$ cat src/rtl/wb_stage_reg_pkg.sv
// Shared definitions for the MEM/WB pipeline register: the common
// reset/stall/zero constants and the per-edge action decode type.
package wb_stage_reg_pkg;

  localparam logic        RST_ENABLE     = 1'b1;
  localparam logic        STOP           = 1'b1;
  localparam logic        NO_STOP        = 1'b0;
  localparam logic [31:0] ZERO_WORD      = 32'h0000_0000;
  localparam logic [4:0]  NOP_REG_ADDR   = 5'b00000;
  localparam logic        TRUE_V         = 1'b1;
  localparam logic        FALSE_V        = 1'b0;
  localparam int          CP0_ADDR_BUS_W = 5;

  // What the stage register does on the coming posedge, highest priority first.
  typedef enum logic [2:0] {
    ACT_RST     = 3'd0,
    ACT_FLUSH   = 3'd1,
    ACT_BUBBLE  = 3'd2,
    ACT_ADVANCE = 3'd3,
    ACT_HOLD    = 3'd4
  } wb_action_e;

endpackage

$ cat src/rtl/wb_stage_reg_conflict_resolve.sv
// Combinational GPR write-enable masking for the writeback lanes.
// A lane writes only if it is valid, enabled and not targeting $0; when two
// writing lanes hit the same register, the older one is masked so the
// youngest lane (highest index) owns the write.
module wb_conflict_resolve
  import wb_stage_reg_pkg::*;
#(
  parameter int LANES  = 1,
  parameter int ADDR_W = 5
) (
  input  logic [LANES-1:0]        valid,
  input  logic [LANES-1:0]        wreg,
  input  logic [LANES*ADDR_W-1:0] addr,
  output logic [LANES-1:0]        wreg_out
);

  // Gate each lane, then drop it if any younger lane writes the same register.
  always_comb begin
    wreg_out = '0;
    for (int i = 0; i < LANES; i++) begin
      wreg_out[i] = valid[i] & wreg[i] &
                    (addr[i*ADDR_W +: ADDR_W] != ADDR_W'(NOP_REG_ADDR));
      for (int j = i + 1; j < LANES; j++) begin
        if (valid[j] && wreg[j] &&
            (addr[j*ADDR_W +: ADDR_W] == addr[i*ADDR_W +: ADDR_W])) begin
          wreg_out[i] = FALSE_V;
        end
      end
    end
  end

endmodule

$ cat src/rtl/wb_stage_reg.sv
// MEM/WB pipeline register with LANES GPR write lanes plus HI/LO, LLbit and
// CP0 write fields. Handles flush, bubble insertion and hold from the ctrl
// stall vector, and counts retired instructions and inserted bubbles.
module wb_stage_reg
  import wb_stage_reg_pkg::*;
#(
  parameter int DATA_W  = 32,
  parameter int ADDR_W  = 5,
  parameter int LANES   = 1,
  parameter int STALL_W = 6,
  parameter int STAGE   = 4,
  parameter int CNT_W   = 32
) (
  input  logic                        clk,
  input  logic                        rst,
  input  logic [STALL_W-1:0]          stall,
  input  logic                        flush,
  input  logic [LANES-1:0]            mem_valid,
  input  logic [LANES-1:0]            mem_wreg,
  input  logic [LANES*ADDR_W-1:0]     mem_dest_addr,
  input  logic [LANES*DATA_W-1:0]     mem_dest_data,
  input  logic                        mem_whilo,
  input  logic [DATA_W-1:0]           mem_hi,
  input  logic [DATA_W-1:0]           mem_lo,
  input  logic                        mem_llbit_we,
  input  logic                        mem_llbit_data,
  input  logic                        mem_cp0_we,
  input  logic [CP0_ADDR_BUS_W-1:0]   mem_cp0_addr,
  input  logic [DATA_W-1:0]           mem_cp0_data,
  output logic [LANES-1:0]            wb_valid,
  output logic [LANES-1:0]            wb_wreg,
  output logic [LANES*ADDR_W-1:0]     wb_dest_addr,
  output logic [LANES*DATA_W-1:0]     wb_dest_data,
  output logic                        wb_whilo,
  output logic [DATA_W-1:0]           wb_hi,
  output logic [DATA_W-1:0]           wb_lo,
  output logic                        wb_llbit_we,
  output logic                        wb_llbit_data,
  output logic                        wb_cp0_we,
  output logic [CP0_ADDR_BUS_W-1:0]   wb_cp0_addr,
  output logic [DATA_W-1:0]           wb_cp0_data,
  output logic [CNT_W-1:0]            retire_cnt,
  output logic [CNT_W-1:0]            bubble_cnt
);

  wb_action_e         action;
  logic [LANES-1:0]   wreg_resolved;
  logic [CNT_W-1:0]   retire_inc;
  logic               stall_here;
  logic               stall_next;
  logic               unused_stall;

  assign stall_here   = stall[STAGE];
  assign stall_next   = stall[STAGE+1];
  // Only two bits of the stall vector matter to this stage.
  assign unused_stall = ^stall;

  wb_conflict_resolve #(
    .LANES  (LANES),
    .ADDR_W (ADDR_W)
  ) u_conflict (
    .valid    (mem_valid),
    .wreg     (mem_wreg),
    .addr     (mem_dest_addr),
    .wreg_out (wreg_resolved)
  );

  // Decode the action for this edge; flush outranks every stall combination.
  always_comb begin
    action = ACT_HOLD;
    if (rst == RST_ENABLE) begin
      action = ACT_RST;
    end else if (flush == TRUE_V) begin
      action = ACT_FLUSH;
    end else if (stall_here == STOP && stall_next == NO_STOP) begin
      action = ACT_BUBBLE;
    end else if (stall_here == NO_STOP) begin
      action = ACT_ADVANCE;
    end
  end

  // Number of real instructions entering WB this cycle.
  always_comb begin
    retire_inc = '0;
    for (int i = 0; i < LANES; i++) begin
      retire_inc = retire_inc + CNT_W'(mem_valid[i]);
    end
  end

  // Pipeline register: clear on rst/flush/bubble, capture on advance, else hold.
  always_ff @(posedge clk) begin
    case (action)
      ACT_RST, ACT_FLUSH, ACT_BUBBLE: begin
        wb_valid      <= '0;
        wb_wreg       <= '0;
        wb_dest_addr  <= '0;
        wb_dest_data  <= '0;
        wb_whilo      <= FALSE_V;
        wb_hi         <= DATA_W'(ZERO_WORD);
        wb_lo         <= DATA_W'(ZERO_WORD);
        wb_llbit_we   <= FALSE_V;
        wb_llbit_data <= FALSE_V;
        wb_cp0_we     <= FALSE_V;
        wb_cp0_addr   <= '0;
        wb_cp0_data   <= DATA_W'(ZERO_WORD);
      end
      ACT_ADVANCE: begin
        wb_valid      <= mem_valid;
        wb_wreg       <= wreg_resolved;
        wb_dest_addr  <= mem_dest_addr;
        wb_dest_data  <= mem_dest_data;
        wb_whilo      <= mem_whilo;
        wb_hi         <= mem_hi;
        wb_lo         <= mem_lo;
        wb_llbit_we   <= mem_llbit_we;
        wb_llbit_data <= mem_llbit_data;
        wb_cp0_we     <= mem_cp0_we;
        wb_cp0_addr   <= mem_cp0_addr;
        wb_cp0_data   <= mem_cp0_data;
      end
      default: begin
      end
    endcase
  end

  // Retire and bubble counters; wrap naturally at 2^CNT_W.
  always_ff @(posedge clk) begin
    case (action)
      ACT_RST: begin
        retire_cnt <= '0;
        bubble_cnt <= '0;
      end
      ACT_BUBBLE: begin
        bubble_cnt <= bubble_cnt + CNT_W'(1);
      end
      ACT_ADVANCE: begin
        retire_cnt <= retire_cnt + retire_inc;
      end
      default: begin
      end
    endcase
  end

endmodule
$ cat config.mk
export PLATFORM = ihp-sg13g2
export DESIGN_NAME = wb_stage_reg
export DESIGN_NICKNAME = d
export VERILOG_FILES = /design/src/rtl/wb_stage_reg_pkg.sv /design/src/rtl/wb_stage_reg_conflict_resolve.sv /design/src/rtl/wb_stage_reg.sv
export SDC_FILE = /design/constraint.sdc
export NUM_CORES = 1
export LEC_CHECK = 0
export BUFFER_PORTS_ARGS = -buffer_cell sg13g2_buf_1
export CAP_MARGIN = 5
export CORE_UTILIZATION = 45
export DETAILED_ROUTE_END_ITERATION = 10
export GPL_TIMING_DRIVEN = 0
export PLACE_DENSITY = 0.8
export SLEW_MARGIN = 20
export SYNTH_ARGS = -nofsm -noshare
export SYNTH_HDL_FRONTEND = slang
export SYNTH_HIERARCHICAL = 1
export SYNTH_SLANG_ARGS = --single-unit
$ cat constraint.sdc
create_clock -name clk -period 1.4 [get_ports clk]
set_input_delay 0.14 -clock clk [delete_from_list [all_inputs] [get_ports clk]]
set_output_delay 0.14 -clock clk [all_outputs]
set_load 0.005 [all_outputs]
$ cat ihp-sg13g2_excerpts/config.mk
# Some lines of ihp-sg13g2/config.mk
# The design's config.mk overrides what is set with ?=.
export DONT_USE_CELLS += \
sg13g2_lgcp_1 \
sg13g2_sighold \
sg13g2_slgcp_1 \
sg13g2_dfrbp_2
export IO_PLACER_V ?= Metal2
export IO_PLACER_H ?= Metal3
export MIN_ROUTING_LAYER    ?= Metal2
export MAX_ROUTING_LAYER    ?= Metal5
$ cat ihp-sg13g2_excerpts/tech.lef
# Some lines of ihp-sg13g2/lef/sg13g2_tech.lef
LAYER Metal1
  TYPE ROUTING ;
  DIRECTION HORIZONTAL ;
  PITCH 0.42 ;
  WIDTH 0.16 ;
END Metal1
LAYER Metal2
  TYPE ROUTING ;
  DIRECTION VERTICAL ;
  PITCH 0.48 ;
  WIDTH 0.20 ;
END Metal2
LAYER Metal3
  TYPE ROUTING ;
  DIRECTION HORIZONTAL ;
  PITCH 0.42 ;
  WIDTH 0.20 ;
END Metal3
LAYER Metal4
  TYPE ROUTING ;
  DIRECTION VERTICAL ;
  PITCH 0.48 ;
  WIDTH 0.20 ;
END Metal4
LAYER Metal5
  TYPE ROUTING ;
  DIRECTION HORIZONTAL ;
  PITCH 0.42 ;
  WIDTH 0.20 ;
END Metal5
# Some lines of ihp-sg13g2/lef/sg13g2_stdcell.lef
SITE CoreSite
  CLASS CORE ;
  SIZE 0.48 BY 3.78 ;
END CoreSite
$ cat ihp-sg13g2_excerpts/setRC.tcl
# Some lines of ihp-sg13g2/setRC.tcl
# kohm/um and pF/um, for estimates until the routed wires are extracted.
set_layer_rc -layer Metal2 -resistance 2.53519E-03 -capacitance 1.69121E-04
set_layer_rc -layer Metal3 -resistance 1.54329E-03 -capacitance 1.82832E-04
set_layer_rc -layer Metal4 -resistance 6.31424E-04 -capacitance 1.66454E-04
set_layer_rc -layer Metal5 -resistance 6.84051E-04 -capacitance 8.57431E-05
set_wire_rc -signal -resistance 2.07259E-03 -capacitance 1.73072E-04
set_wire_rc -clock -resistance 2.48603E-03 -capacitance 1.44812E-04
$ cat ihp-sg13g2_excerpts/cells.lib
/* Parts of the Liberty data used for synthesis and timing (excerpt, values as in the source).
   Cells: for some kinds of gate, the type with the most total area after synthesis of the first
   run. It also covers part of the worst setup path after synthesis of the first run. Delay tables
   are given for some arcs of that path. Where several tables fit an arc's edges, the slowest sets
   its delay; tables that set no delay on this path are left out. Other cells, attributes and tables
   are omitted. */
/* ihp-sg13g2/lib/sg13g2_stdcell_typ_1p20V_25C.lib */
library (sg13g2_stdcell_typ_1p20V_25C) {
  delay_model : table_lookup;
  capacitive_load_unit (1,pf);
  leakage_power_unit : "1pW";
  time_unit : "1ns";
  voltage_unit : "1V";
  input_threshold_pct_fall : 50;
  input_threshold_pct_rise : 50;
  nom_temperature : 25;
  nom_voltage : 1.2;
  output_threshold_pct_fall : 50;
  output_threshold_pct_rise : 50;
  slew_lower_threshold_pct_fall : 20;
  slew_lower_threshold_pct_rise : 20;
  slew_upper_threshold_pct_fall : 80;
  slew_upper_threshold_pct_rise : 80;
  operating_conditions (sg13g2_stdcell_typ_1p20V_25C) {
    process : 1;
    temperature : 25;
    voltage : 1.2;
  }
  lu_table_template (TIMING_DELAY_7x7ds1) {
    variable_1 : input_net_transition;
    variable_2 : total_output_net_capacitance;
  }
  cell (sg13g2_a22oi_1) {
    area : 10.8486;
    cell_leakage_power : 138.865;
    pin (Y) {
      direction : "output";
      function : "!((A1*A2)+(B1*B2))";
    }
    pin (A1) {
      direction : "input";
      capacitance : 0.00310361;
    }
    pin (A2) {
      direction : "input";
      capacitance : 0.00309569;
    }
    pin (B1) {
      direction : "input";
      capacitance : 0.00303787;
    }
    pin (B2) {
      direction : "input";
      capacitance : 0.00301539;
    }
  }
  cell (sg13g2_dfrbpq_1) {
    area : 48.9888;
    cell_leakage_power : 510.516;
    pin (Q) {
      direction : "output";
      function : "IQ";
    }
    pin (CLK) {
      direction : "input";
      capacitance : 0.00276968;
    }
    pin (D) {
      direction : "input";
      capacitance : 0.00141962;
    }
    pin (RESET_B) {
      direction : "input";
      capacitance : 0.00508666;
    }
    ff (IQ,IQN) {
      clear : "RESET_B'";
      clocked_on : "CLK";
      next_state : "D";
    }
  }
  cell (sg13g2_inv_1) {
    area : 5.4432;
    cell_leakage_power : 63.0032;
    pin (Y) {
      direction : "output";
      function : "!(A)";
    }
    pin (A) {
      direction : "input";
      capacitance : 0.00286745;
    }
  }
  cell (sg13g2_mux2_1) {
    area : 18.144;
    pin (X) {
      direction : "output";
      function : "(!S*A0)+(S*A1)";
      timing () {
        related_pin : "S";
        timing_sense : negative_unate;
        timing_type : combinational;
        when : "(A0 * !A1)";
        cell_rise (TIMING_DELAY_7x7ds1) {
          index_1 ("0.0186, 0.0966, 0.174, 0.3294, 0.6408, 1.263, 2.5074");
          index_2 ("0.001, 0.0234, 0.039, 0.0648, 0.108, 0.18, 0.3");
          values ( \
            "0.115562, 0.184804, 0.228487, 0.300162, 0.420002, 0.619189, 0.950864", \
            "0.148863, 0.218209, 0.261906, 0.333675, 0.453421, 0.652689, 0.984593", \
            "0.169573, 0.238893, 0.282511, 0.354227, 0.473924, 0.673092, 1.00505", \
            "0.198968, 0.268352, 0.312032, 0.383808, 0.503451, 0.702602, 1.03451", \
            "0.239616, 0.309238, 0.352924, 0.424786, 0.544443, 0.743686, 1.07545", \
            "0.291374, 0.361519, 0.405289, 0.477068, 0.596893, 0.796155, 1.12786", \
            "0.354329, 0.426147, 0.46997, 0.541779, 0.661602, 0.861093, 1.19323" \
          );
        }
      }
    }
    pin (A0) {
      direction : "input";
      capacitance : 0.00278055;
    }
    pin (A1) {
      direction : "input";
      capacitance : 0.00288461;
    }
    pin (S) {
      direction : "input";
      capacitance : 0.00505031;
    }
  }
  cell (sg13g2_nand4_1) {
    area : 10.8864;
    pin (Y) {
      direction : "output";
      function : "!(A*B*C*D)";
      timing () {
        related_pin : "C";
        timing_sense : negative_unate;
        timing_type : combinational;
        cell_fall (TIMING_DELAY_7x7ds1) {
          index_1 ("0.0186, 0.0966, 0.174, 0.3294, 0.6408, 1.263, 2.5074");
          index_2 ("0.001, 0.0234, 0.039, 0.0648, 0.108, 0.18, 0.3");
          values ( \
            "0.0791897, 0.257114, 0.379621, 0.581898, 0.920276, 1.48483, 2.42468", \
            "0.10484, 0.287102, 0.410026, 0.612881, 0.951772, 1.51633, 2.45636", \
            "0.122763, 0.31317, 0.436788, 0.639716, 0.978718, 1.5433, 2.48382", \
            "0.149237, 0.359991, 0.487556, 0.692292, 1.03187, 1.59691, 2.53813", \
            "0.184844, 0.43981, 0.57861, 0.793643, 1.13878, 1.70466, 2.64554", \
            "0.231357, 0.56474, 0.728882, 0.968928, 1.3381, 1.91894, 2.86522", \
            "0.305536, 0.750595, 0.96008, 1.24848, 1.67121, 2.30329, 3.28792" \
          );
        }
      }
    }
    pin (A) {
      direction : "input";
      capacitance : 0.00287103;
    }
    pin (B) {
      direction : "input";
      capacitance : 0.00301034;
    }
    pin (C) {
      direction : "input";
      capacitance : 0.00302907;
    }
    pin (D) {
      direction : "input";
      capacitance : 0.00299934;
    }
  }
  cell (sg13g2_or2_1) {
    area : 9.072;
    pin (X) {
      direction : "output";
      function : "(A+B)";
      timing () {
        related_pin : "A";
        timing_sense : positive_unate;
        timing_type : combinational;
        cell_fall (TIMING_DELAY_7x7ds1) {
          index_1 ("0.0186, 0.0966, 0.174, 0.3294, 0.6408, 1.263, 2.5074");
          index_2 ("0.001, 0.0234, 0.039, 0.0648, 0.108, 0.18, 0.3");
          values ( \
            "0.0927283, 0.157376, 0.193404, 0.251186, 0.347438, 0.507274, 0.773598", \
            "0.122088, 0.187558, 0.223618, 0.281505, 0.377676, 0.537585, 0.803749", \
            "0.142595, 0.209748, 0.246085, 0.304107, 0.400403, 0.56034, 0.826462", \
            "0.172335, 0.242905, 0.279786, 0.338107, 0.434607, 0.594686, 0.861024", \
            "0.213307, 0.291009, 0.328787, 0.387454, 0.484162, 0.64445, 0.910705", \
            "0.26711, 0.357022, 0.396859, 0.456482, 0.553222, 0.713341, 0.979829", \
            "0.336375, 0.446058, 0.490839, 0.553883, 0.653295, 0.813734, 1.08136" \
          );
        }
      }
    }
    pin (A) {
      direction : "input";
      capacitance : 0.00246875;
    }
    pin (B) {
      direction : "input";
      capacitance : 0.00229712;
    }
  }
}
== The excerpt's cells in the synthesized netlist of the first run ==
Instances and area
  dfrbpq_1: count 208, area of all instances 10189.7 um2
  a22oi_1: count 144, area of all instances 1562.2 um2
  inv_1: count 167, area of all instances 909.0 um2
  mux2_1: count 24, area of all instances 435.5 um2
  nand4_1: count 26, area of all instances 283.0 um2
  or2_1: count 1, area of all instances 9.1 um2
  types not in the excerpt (21): count 259, area of all instances 2444.0 um2
  total: count 829, area of all instances 15832.5 um2

== Worst setup path after synthesis of the first run, arc by arc ==
No wires, ideal clock.
Start of the path
  path type: input port to flip-flop
  arrival at the input port: 0.1400 ns
Arc by arc
  buf_8: arc A -> X, edge in and out fall -> fall, slew at the input 0.0000 ns, fanout 9, load capacitance 0.0296 pF, arc delay 0.0642 ns, output arrival 0.2042 ns
  or2_1: arc A -> X, edge in and out fall -> fall, slew at the input 0.0260 ns, fanout 1, load capacitance 0.0036 pF, arc delay 0.1029 ns, output arrival 0.3071 ns
  buf_4: arc A -> X, edge in and out fall -> fall, slew at the input 0.0296 ns, fanout 6, load capacitance 0.0206 pF, arc delay 0.0813 ns, output arrival 0.3884 ns
  nor4_2: arc C -> Y, edge in and out fall -> rise, slew at the input 0.0310 ns, fanout 9, load capacitance 0.0295 pF, arc delay 0.2667 ns, output arrival 0.6551 ns
  and4_1: arc C -> X, edge in and out rise -> rise, slew at the input 0.3079 ns, fanout 1, load capacitance 0.0087 pF, arc delay 0.2449 ns, output arrival 0.9000 ns
  buf_8: arc A -> X, edge in and out rise -> rise, slew at the input 0.0646 ns, fanout 6, load capacitance 0.0174 pF, arc delay 0.0847 ns, output arrival 0.9847 ns
  nand4_1: arc C -> Y, edge in and out rise -> fall, slew at the input 0.0244 ns, fanout 1, load capacitance 0.0050 pF, arc delay 0.1130 ns, output arrival 1.0976 ns
  mux2_1: arc S -> X, edge in and out fall -> rise, slew at the input 0.0976 ns, fanout 1, load capacitance 0.0014 pF, arc delay 0.1504 ns, output arrival 1.2480 ns
At the end point
  data arrival time: 1.2480 ns
  data required time: 1.2819 ns
  setup slack: 0.0338 ns

==> results of run 1 <==
## placed cells by master, fill, tap and decap left out
cell type / count
buf_1: 441
tiehi: 208
dfrbpq_1: 201
inv_1: 167
a22oi_1: 144
nor2_1: 64
buf_16: 28
nand4_1: 26
xor2_1: 25
mux2_1: 24
nand3_1: 22
buf_2: 21
nand2_1: 19
and2_1: 13
xnor2_1: 10
nor3_1: 9
buf_8: 7
dfrbpq_2: 7
nand3b_1: 6
buf_4: 6
nor4_2: 5
and4_1: 5
a21oi_1: 4
nor2b_1: 4
o21ai_1: 4
nor3_2: 3
and3_1: 3
nand2_2: 2
nor2_2: 2
nor4_1: 2
nand2b_1: 1
or2_1: 1
and4_2: 1
and3_2: 1
a21o_1: 1
## metal layers
metal,vias up,global-route usage [%],share of wire [%]
Metal3,186,15.6,43
Metal2,3461,25.2,53
Metal5,-,0,0
Metal1,4058,-,-
Metal4,0,0.266,3.6
## final timing paths
kind / slack (ns) / cells past startpoint / to / startpoint
max reg2reg: 0.03 / 8 / retire_cnt[25]$_SDFFCE_PN0P_ / retire_cnt[3]$_SDFFCE_PN0P_
max: 0.03 / 8 / retire_cnt[25]$_SDFFCE_PN0P_ / retire_cnt[3]$_SDFFCE_PN0P_
min reg2reg: 0.30 / 2 / wb_cp0_data[29]$_SDFFCE_PN0P_ / wb_cp0_data[29]$_SDFFCE_PN0P_
min: 0.03 / 3 / wb_dest_data[31]$_SDFFCE_PN0P_ / mem_dest_data[31]
## power by group
group          switching, mW  total (mW)  internal (mW)
sequential            0.0407        8.24           8.20
clock                   1.67        4.81           3.15
combinational          0.280       0.454          0.173
## repair_timing
action                                  4_1_cts  5_1_grt
gates resized for setup                      18       26
gates cloned                                  0        0
pin swaps                                     3        9
setup buffers                                 9       13
endpoints found under the setup margin       72       76
## final cells by class
type                       count  area [sq um]
tie                          208          1510
fill                        1730         12800
sequential                   208         10200
multi-input combinational    401          4370
inverter                     167           909
buffer                        50           408
timing repair buffer         420          3120
clock buffer                  33          1390
## worst max-delay path: stages, from the launching register on
cell	delay (ns)
dfrbpq_2	0.20
nand3_1	0.17
nor4_2	0.18
buf_2	0.12
and4_1	0.18
buf_8	0.09
buf_1	0.09
a21oi_1	0.09
mux2_1	0.13
## registers in the layout, summed over array words and instances, names as in the netlist
name           count
wb_cp0_we          1
wb_lo             32
wb_llbit_we        1
retire_cnt        32
wb_hi             32
wb_wreg            1
wb_cp0_addr        5
wb_whilo           1
wb_cp0_data       32
wb_valid           1
bubble_cnt        32
wb_llbit_data      1
wb_dest_data      32
wb_dest_addr       5
## logic make-up after synthesis
kind of cell | count (synthesis)
compound gates | 153
flops | 208
simple gates | 189
xor+xnor | 35
other cells | 1
buf+inv | 219
mux | 24
## per-stage QoR
step / hold WS, ns / power (mW) / setup WS, ns / TNS [ns] / cells
after floorplan: 0.265 / 8.48 / 0.0338 / 0 / 1036
final: 0.0286 / 13.5 / 0.0266 / 0 / 1487
after detailed placement: 0.290 / 8.74 / -0.595 / -39.40 / 1434
after global placement: 0.285 / 8.70 / -0.261 / -12.43 / 1390
after CTS: 0.00825 / 13.5 / 0.00109 / 0 / 1475
after global routing: 0.000941 / 13.8 / -0.0361 / -0.0613 / 1487
==> qor.yml, run 1 <==
status:
  outcome: "completed"
sta:
  timing.final.crit_share_pct: 98.1
  setup_viol: 0
  drv_fanout: 0
  fin_skew_ns: 0.00672
  fmax_mhz: 728
  timing.final.hold_violations: 0
  rsz0062_at_grt: "yes"
  worst_pin_slew_ns: 0.322
  slew_violations: 0
  period_needed_ns: 1.37
  relSlewSlack_pct: 87.2
synth:
  synth.distinct_cells: 27
  synth_top_area_share_pct: 64.4
  synth_warnings: 4
  synth_commonest_cells: "dfrbpq_1, inv_1, a22oi_1"
  ys_seq_area_share_pct: 64.4
  synth_xor_area_share_pct: 3.21
  netlist_area_sq_um: 15800
  synth_mux_area_share_pct: 2.75
  synth-simple-area-share_pct: 10.9
  synth_area_per_cell_sq_um: 19.1
  synth_top_cell_by_area: "dfrbpq_1"
  ys_seq_elements: 208
  netlist_instances: 829
  yosys-top-cells-area: "dfrbpq_1, a22oi_1, inv_1"
  synth_compound_area_share_pct: 10.4
  synth_most_common_cell: "dfrbpq_1"
  synth_flop_cell: "dfrbpq_1"
  synth_comb_area_leader: "simple AND/OR/NAND/NOR gates"
drt:
  vias_per_cell: 5.18
  metal3_length_um: 16900
  wire_per_inst_um: 26.3
  antenna_left: 0
  first_iter_violations: 367
  drtPass1Iterations: 4
  wl_metal2_um: 20800
  wl_um: 39100
  metal4_length_um: 1400
  vias: 7705
  drc: 0
critical_path:
  critPathMaxFanout: 4
  start_kind: "register"
  end_kind: "register"
  crit_type: "register to register"
  cp.required_ns: 1.58
  cp_data_arrival_time_ns: 1.55
clock_network:
  clkLatencyLatePin_ns: 0.29
  numCtsBuffers: 31
  postCtsHoldBufs: 0
  clock_sinks: 208
  cts-root-buf: "buf_8"
  clock_path_buffers: 3
  cts_max_level: 2
  cts_tree: "built"
  clk_pin_slew_ns: 0.03
floorplanning:
  n_tap_cell: 0
  chipHeight_um: 223
  row_count: 49
  dieArea_sq_um: 49600
  io-pin-count: 361
  die_x_um: 223
  start_util_pct: 45.7
  core-area_sq_um: 34700
grt:
  grt_pass1_wl_um: 57100
  grt_pass1_vias: 8007
  antenna_found_initial: 0
  grt_max_degree: 9
  grt_overflow: 0
  grt_use_total_pct: 10.0
cells_and_area:
  final_cell_area_sq_um: 21900
  drive_gt1_share_pct: 5.58
  area_growth_syn_to_layout_pct: 38.3
  nets: 1640
  post-route-util_pct: 63.2
  antenna_cells: 0
power_and_ir_drop:
  ir_drop_uv: 9230
  p_leak_nw: 918
  p_per_area_nw_per_um2: 617
place:
  port_buffers: 354
  place_area_sq_um: 20200
  gp_congestion: 0.610
  hpwl_um: 31800
flow_run:
  cap_violations: 0
hold_path:
  hold_path_class: "input pin to register"
Note: power is estimated with default switching activity, not from simulation.
==> inputs of run 2 (changes only) <==
--- a/config.mk
+++ b/config.mk
@@ -10,7 +10,9 @@
 export CORE_UTILIZATION = 45
 export DETAILED_ROUTE_END_ITERATION = 10
 export GPL_TIMING_DRIVEN = 0
+export MAX_ROUTING_LAYER = Metal4
 export PLACE_DENSITY = 0.8
+export SETUP_SLACK_MARGIN = 0.05
 export SLEW_MARGIN = 20
 export SYNTH_ARGS = -nofsm -noshare
 export SYNTH_HDL_FRONTEND = slang
==> constraint.sdc (replaced) <==
create_clock -name clk -period 1.4 [get_ports clk]
set_input_delay 0.07 -clock clk [delete_from_list [all_inputs] [get_ports clk]]
set_output_delay 0.07 -clock clk [all_outputs]
set_load 0.005 [all_outputs]
==> qor.yml, run 2 (synthesis results as in run 1) <==
status:
  outcome: "completed"
power_and_ir_drop:
  p_per_area_nw_per_um2: 568  # -7.9%
  power_mw: 13.9  # +2.6%
  ir_drop_uv: 10200  # +10%
  p_leak_nw: 842  # -8.3%
critical_path:
  ff2ff_setup_slack_ns: 0.08  # +0.05 ns
  critPathMaxFanout: 4  # unchanged
  worstReg2RegEnd: "retire_cnt[25]$_SDFFCE_PN0P_"
  cp_data_arrival_time_ns: 1.50  # -0.05 ns
  crit_type: "register to register"
  start_kind: "register"
  end_kind: "register"
  rr_worst_depth: 8  # unchanged
  r2r_start: "retire_cnt[5]$_SDFFCE_PN0P_"
  cp.required_ns: 1.58  # about the same
floorplanning:
  chipHeight_um: 223  # unchanged
  core-area_sq_um: 34700  # unchanged
  io-pin-count: 361  # unchanged
  n_tap_cell: 0  # unchanged
  row_count: 49  # unchanged
  die_x_um: 223  # unchanged
  dieArea_sq_um: 49600  # unchanged
  start_util_pct: 45.7  # unchanged
clock_network:
  clock_path_buffers: 3  # unchanged
  cts_tree: "built"
  numCtsBuffers: 31  # unchanged
  cts_max_level: 2  # unchanged
  clk_pin_slew_ns: 0.03  # about the same
  clock_sinks: 208  # unchanged
  cts-root-buf: "buf_8"
  clkLatencyLatePin_ns: 0.30  # about the same
cells_and_area:
  multi_input_area_sq_um: 4380  # +0.21%
  nets: 1800  # +9.8%
  layout_commonest_cell: "buf_1"
  area.sequential_sq_um: 10200  # +0.20%
  area_growth_syn_to_layout_pct: 54.2
  drive_gt1_share_pct: 5.95  # +0.37 points
  final_cell_mix: "buf_1, tiehi, dfrbpq_1, inv_1, a22oi_1"
  post-route-util_pct: 70.4  # +7.2 points
  fillers: 1452  # -16%
  antenna_cells: 0  # unchanged
  final_cell_area_sq_um: 24400  # +11%
drt:
  first_iter_violations: 625  # +70%
  wl_um: 49100  # +26%
  wire_per_inst_um: 29.8  # +13%
  antenna_left: 0  # unchanged
  drc: 0  # unchanged
  wl_metal2_um: 25500  # +23%
  vias: 9260  # +20%
  metal4_length_um: 4260  # +200%
  vias_per_cell: 5.62  # +8.5%
  drtPass1Iterations: 5  # +1
  metal3_length_um: 19300  # +14%
grt:
  grt_pass1_vias: 9121  # +14%
  antenna_found_initial: 0  # unchanged
  grt_pass1_wl_um: 71300  # +25%
  grt_use_total_pct: 17.5  # +7.5 points
  grt_overflow: 0  # unchanged
  grt_max_degree: 9  # unchanged
sta:
  fin_tns_setup_ns: 0  # unchanged
  relSlewSlack_pct: 87.5  # +0.35 points
  worst_pin_slew_ns: 0.313  # -0.00877 ns
  slew_violations: 0  # unchanged
  fmax_mhz: 757  # +3.9%
  timing.final.crit_share_pct: 94.4  # -3.7 points
  fin_skew_ns: 0.00553  # -0.00119 ns
  timing.final.hold_violations: 0  # unchanged
  drv_fanout: 0  # unchanged
  setup_viol: 0  # unchanged
  worst_slack_ns: 0.0787  # +0.0521 ns
  period_needed_ns: 1.32  # -0.0521 ns
  rsz0062_at_grt: "yes"
hold_path:
  hp-start: "mem_dest_addr[3]"
  hold_path_end: "wb_dest_addr[3]$_SDFFCE_PN0P_"
  whs_path_depth: 3  # unchanged
  hold_path_class: "input pin to register"
place:
  place_area_sq_um: 20200  # unchanged
  hpwl_um: 31800  # unchanged
  place_ws_ns: -0.525  # +0.0700 ns
  gp_congestion: 0.768  # +26%
  port_buffers: 354  # unchanged
flow_run:
  cap_violations: 0  # unchanged
-- run 2: cell types whose count changed in the layout (fill, tap and decap cells not counted), sizes merged --
cell and change:
buf +19, dlygate4sd3 +141
-- run 2: power by group --
| group | switching, mW | internal, mW |
|---|---|---|
| Combinational | 0.363 | 0.385 |
| Sequential | 0.0482 | 8.20 |
| Clock | 1.72 | 3.15 |
| Total | 2.13 | 11.7 |
-- run 2: stage by stage --
stage               cells  hold WS, ns
finish               1647       0.0357
global route         1647      0.00439
CTS                  1622      0.00404
detailed placement   1434        0.260
global placement     1390        0.255
floorplan            1036        0.195
-- run 2: timing repair --
item,in CTS,in global routing
gates resized for setup,23,41
setup endpoints to repair,70,75
pin swaps,10,17
setup buffers,14,26
hold endpoints to repair,141,0
hold buffers,141,0
-- run 2: worst max-delay path: stages, from the launching register on --
cell and delay (ns):
dfrbpq_2 0.19, nand3_1 0.13, nor4_2 0.20, buf_2 0.12
and4_1 0.18, buf_8 0.09, buf_1 0.08, a21oi_1 0.09
mux2_1 0.13
-- run 2: final cells by class --
cell class                      count  area share (%)
Inverter                          167            3.72
Sequential cell                   208            41.9
Timing Repair Buffer              578            22.7
Clock buffer                       33            5.68
Tie cell                          208            6.18
Multi-Input combinational cell    401            18.0
Buffer                             52            1.88
-- run 2: worst max-delay path by stage --
stage / start / end / depth (start not counted)
after floorplan: retire_cnt[4]$_SDFFCE_PN0P_ / retire_cnt[31]$_SDFFCE_PN0P_ / 6
after global placement: mem_valid / retire_cnt[31]$_SDFFCE_PN0P_ / 7
after detailed placement: rst / wb_cp0_data[28]$_SDFFCE_PN0P_ / 11
after CTS: retire_cnt[2]$_SDFFCE_PN0P_ / retire_cnt[31]$_SDFFCE_PN0P_ / 7
after global routing: retire_cnt[5]$_SDFFCE_PN0P_ / retire_cnt[25]$_SDFFCE_PN0P_ / 8
final: retire_cnt[5]$_SDFFCE_PN0P_ / retire_cnt[25]$_SDFFCE_PN0P_ / 8
-- run 2: metal layers --
metal	part of all wire [%]	track usage, %
Metal2	52	33.1
Metal3	39	17.6
Metal4	8.7	1.76
Metal5	0	-
==> inputs of run 3 (changes only) <==
--- a/config.mk
+++ b/config.mk
@@ -9,7 +9,7 @@
 export CAP_MARGIN = 5
 export CORE_UTILIZATION = 45
 export DETAILED_ROUTE_END_ITERATION = 10
-export GPL_TIMING_DRIVEN = 0
+export GPL_TIMING_DRIVEN = 1
 export MAX_ROUTING_LAYER = Metal4
 export PLACE_DENSITY = 0.8
 export SETUP_SLACK_MARGIN = 0.05
==> qor.yml, run 3 (synthesis results as in run 1) <==
status:
  outcome: "completed"
grt:
  grt_pass1_wl_um: 69900  # -2.0%
  grt_overflow: 0  # unchanged
  grt_pass1_vias: 9080  # -0.45%
  grt_use_total_pct: 17.1  # -0.38 points
  antenna_found_initial: 0  # unchanged
  grt_max_degree: 9  # unchanged
critical_path:
  cp_cell_sequence: "nand3_1 > nor4_2 > buf_2 > nand4_1 > xor2_1 > nor2_1"
  cp.required_ns: 1.57  # about the same
  critPathMaxFanout: 8  # +4
  ff2ff_setup_slack_ns: 0.13  # +0.06 ns
  cp_data_arrival_time_ns: 1.44  # -0.06 ns
  start_kind: "register"
  slowest_stage: "dfrbpq_1"
  worst_path_dominant_cell_family: "simple AND/OR/NAND/NOR gates"
  cp.buffers_inverters: 1  # -2
  crit_type: "register to register"
  end_kind: "register"
  max_stage_delay_ns: 0.24  # +0.04 ns
sta:
  relSlewSlack_pct: 87.2  # -0.31 points
  drv_fanout: 0  # unchanged
  rsz0062_at_grt: "no"
  period_needed_ns: 1.27  # -0.0562 ns
  timing.final.hold_violations: 0  # unchanged
  fmax_mhz: 790  # +4.4%
  fin_hold_ws_ns: 0.0116  # -0.0241 ns
  setup_viol: 0  # unchanged
  fin_skew_ns: 0.00991  # +0.00438 ns
  slew_violations: 0  # unchanged
  timing.final.crit_share_pct: 90.4  # -4.0 points
  worst_pin_slew_ns: 0.321  # +0.00767 ns
place:
  dp_cells: 1433  # -0.070%
  hpwl_um: 30600  # -3.6%
  place_area_sq_um: 20300  # +0.23%
  gp_congestion: 0.773  # +0.56%
  port_buffers: 356  # +0.56%
power_and_ir_drop:
  p_leak_nw: 865  # +2.8%
  p_per_area_nw_per_um2: 578  # +1.8%
  ir_drop_uv: 16800  # +66%
  power_mw: 13.8  # -0.14%
drt:
  vias_per_cell: 5.54  # -1.4%
  wl_um: 47300  # -3.8%
  drc: 0  # unchanged
  antenna_left: 0  # unchanged
  first_iter_violations: 615  # -1.6%
  drtPass1Iterations: 4  # -1
  wire_per_inst_um: 29.4  # -1.6%
  vias: 8917  # -3.7%
clock_network:
  cts-root-buf: "buf_8"
  clkLatencyLatePin_ns: 0.30  # about the same
  cts_max_level: 2  # unchanged
  numCtsBuffers: 31  # unchanged
  clk_pin_slew_ns: 0.03  # about the same
  clock_sinks: 208  # unchanged
  clock_path_buffers: 3  # unchanged
  cts_tree: "built"
flow_run:
  cap_violations: 0  # unchanged
cells_and_area:
  layout_commonest_cell: "buf_1"
  nets: 1762  # -2.1%
  final_cell_mix: "buf_1, dfrbpq_1, tiehi, inv_1, a22oi_1"
  post-route-util_pct: 69.1  # -1.3 points
  antenna_cells: 0  # unchanged
  area_growth_syn_to_layout_pct: 51.3
  final_cell_area_sq_um: 24000  # -1.9%
  area.sequential_sq_um: 10200  # -0.32%
  drive_gt1_share_pct: 3.73  # -2.2 points
  multi_input_area_sq_um: 4320  # -1.5%
  fillers: 1446  # -0.41%
  instances_no_fill: 1609  # -2.3%
floorplanning:
  n_tap_cell: 0  # unchanged
  core-area_sq_um: 34700  # unchanged
  die_x_um: 223  # unchanged
  start_util_pct: 45.7  # unchanged
  dieArea_sq_um: 49600  # unchanged
  row_count: 49  # unchanged
  chipHeight_um: 223  # unchanged
  io-pin-count: 361  # unchanged
hold_path:
  hold_path_class: "input pin to register"
-- run 3: cell count changes in the layout (fill, tap and decap cells not counted), moves of 3 or more --
cell and delta:
buf_1 -23, buf_2 -7, buf_4 -4, dfrbpq_1 +18
dfrbpq_2 -18, dlygate4sd3_1 -3, nor2_1 +3, nor2_2 -3
nor3_1 +4, nor3_2 -4
-- run 3: final timing paths --
kind / cells past startpoint / to / start
worst max-delay path: 6 / retire_cnt[11]$_SDFFCE_PN0P_ / retire_cnt[4]$_SDFFCE_PN0P_
worst min-delay path: 3 / wb_lo[22]$_SDFFCE_PN0P_ / mem_lo[22]
worst max register to register: 6 / retire_cnt[11]$_SDFFCE_PN0P_ / retire_cnt[4]$_SDFFCE_PN0P_
worst min register to register: 2 / wb_cp0_data[26]$_SDFFCE_PN0P_ / wb_cp0_data[26]$_SDFFCE_PN0P_
-- run 3: power breakdown --
part / internal, mW / switching (mW)
clock: 3.15 / 1.72
sequential: 8.20 / 0.0499
combinational: 0.377 / 0.352
-- run 3: tightest hold or removal path: stages --
cell	delay [ns]
buf_1	0.05
a22oi_1	0.08
inv_1	0.03
-- run 3: cell type report --
| type | instances | area share [%] |
|---|---|---|
| clock buffer | 33 | 5.79 |
| inverter | 167 | 3.79 |
| timing repair buffer | 592 | 23.6 |
| tie | 208 | 6.30 |
| sequential | 208 | 42.5 |
| multi-input combinational | 401 | 18.0 |
-- run 3: per-stage QoR --
| step | worst slack [ns] | TNS (ns) |
|---|---|---|
| after detailed placement | -0.0207 | -0.139 |
| after global routing | 0.0433 | 0 |
| after floorplan | 0.0530 | 0 |
| after global placement | 0.118 | 0 |
| final | 0.135 | 0 |
| after CTS | 0.0700 | 0 |
-- run 3: repair_timing --
action,CTS,global route
resized for setup,0,4
setup endpoints to repair,0,13
setup buffers,0,5
endpoints found under the hold margin,138,0
hold buffers,138,0
-- run 3: layer usage --
metal / global-route usage [%] / wire, um / vias to the layer above
Metal2: 32.6 / 25200 / 4151
Metal5: - / 0 / -
Metal4: 2.04 / 3730 / 0
Metal3: 16.8 / 18300 / 463
Metal1: - / - / 4303
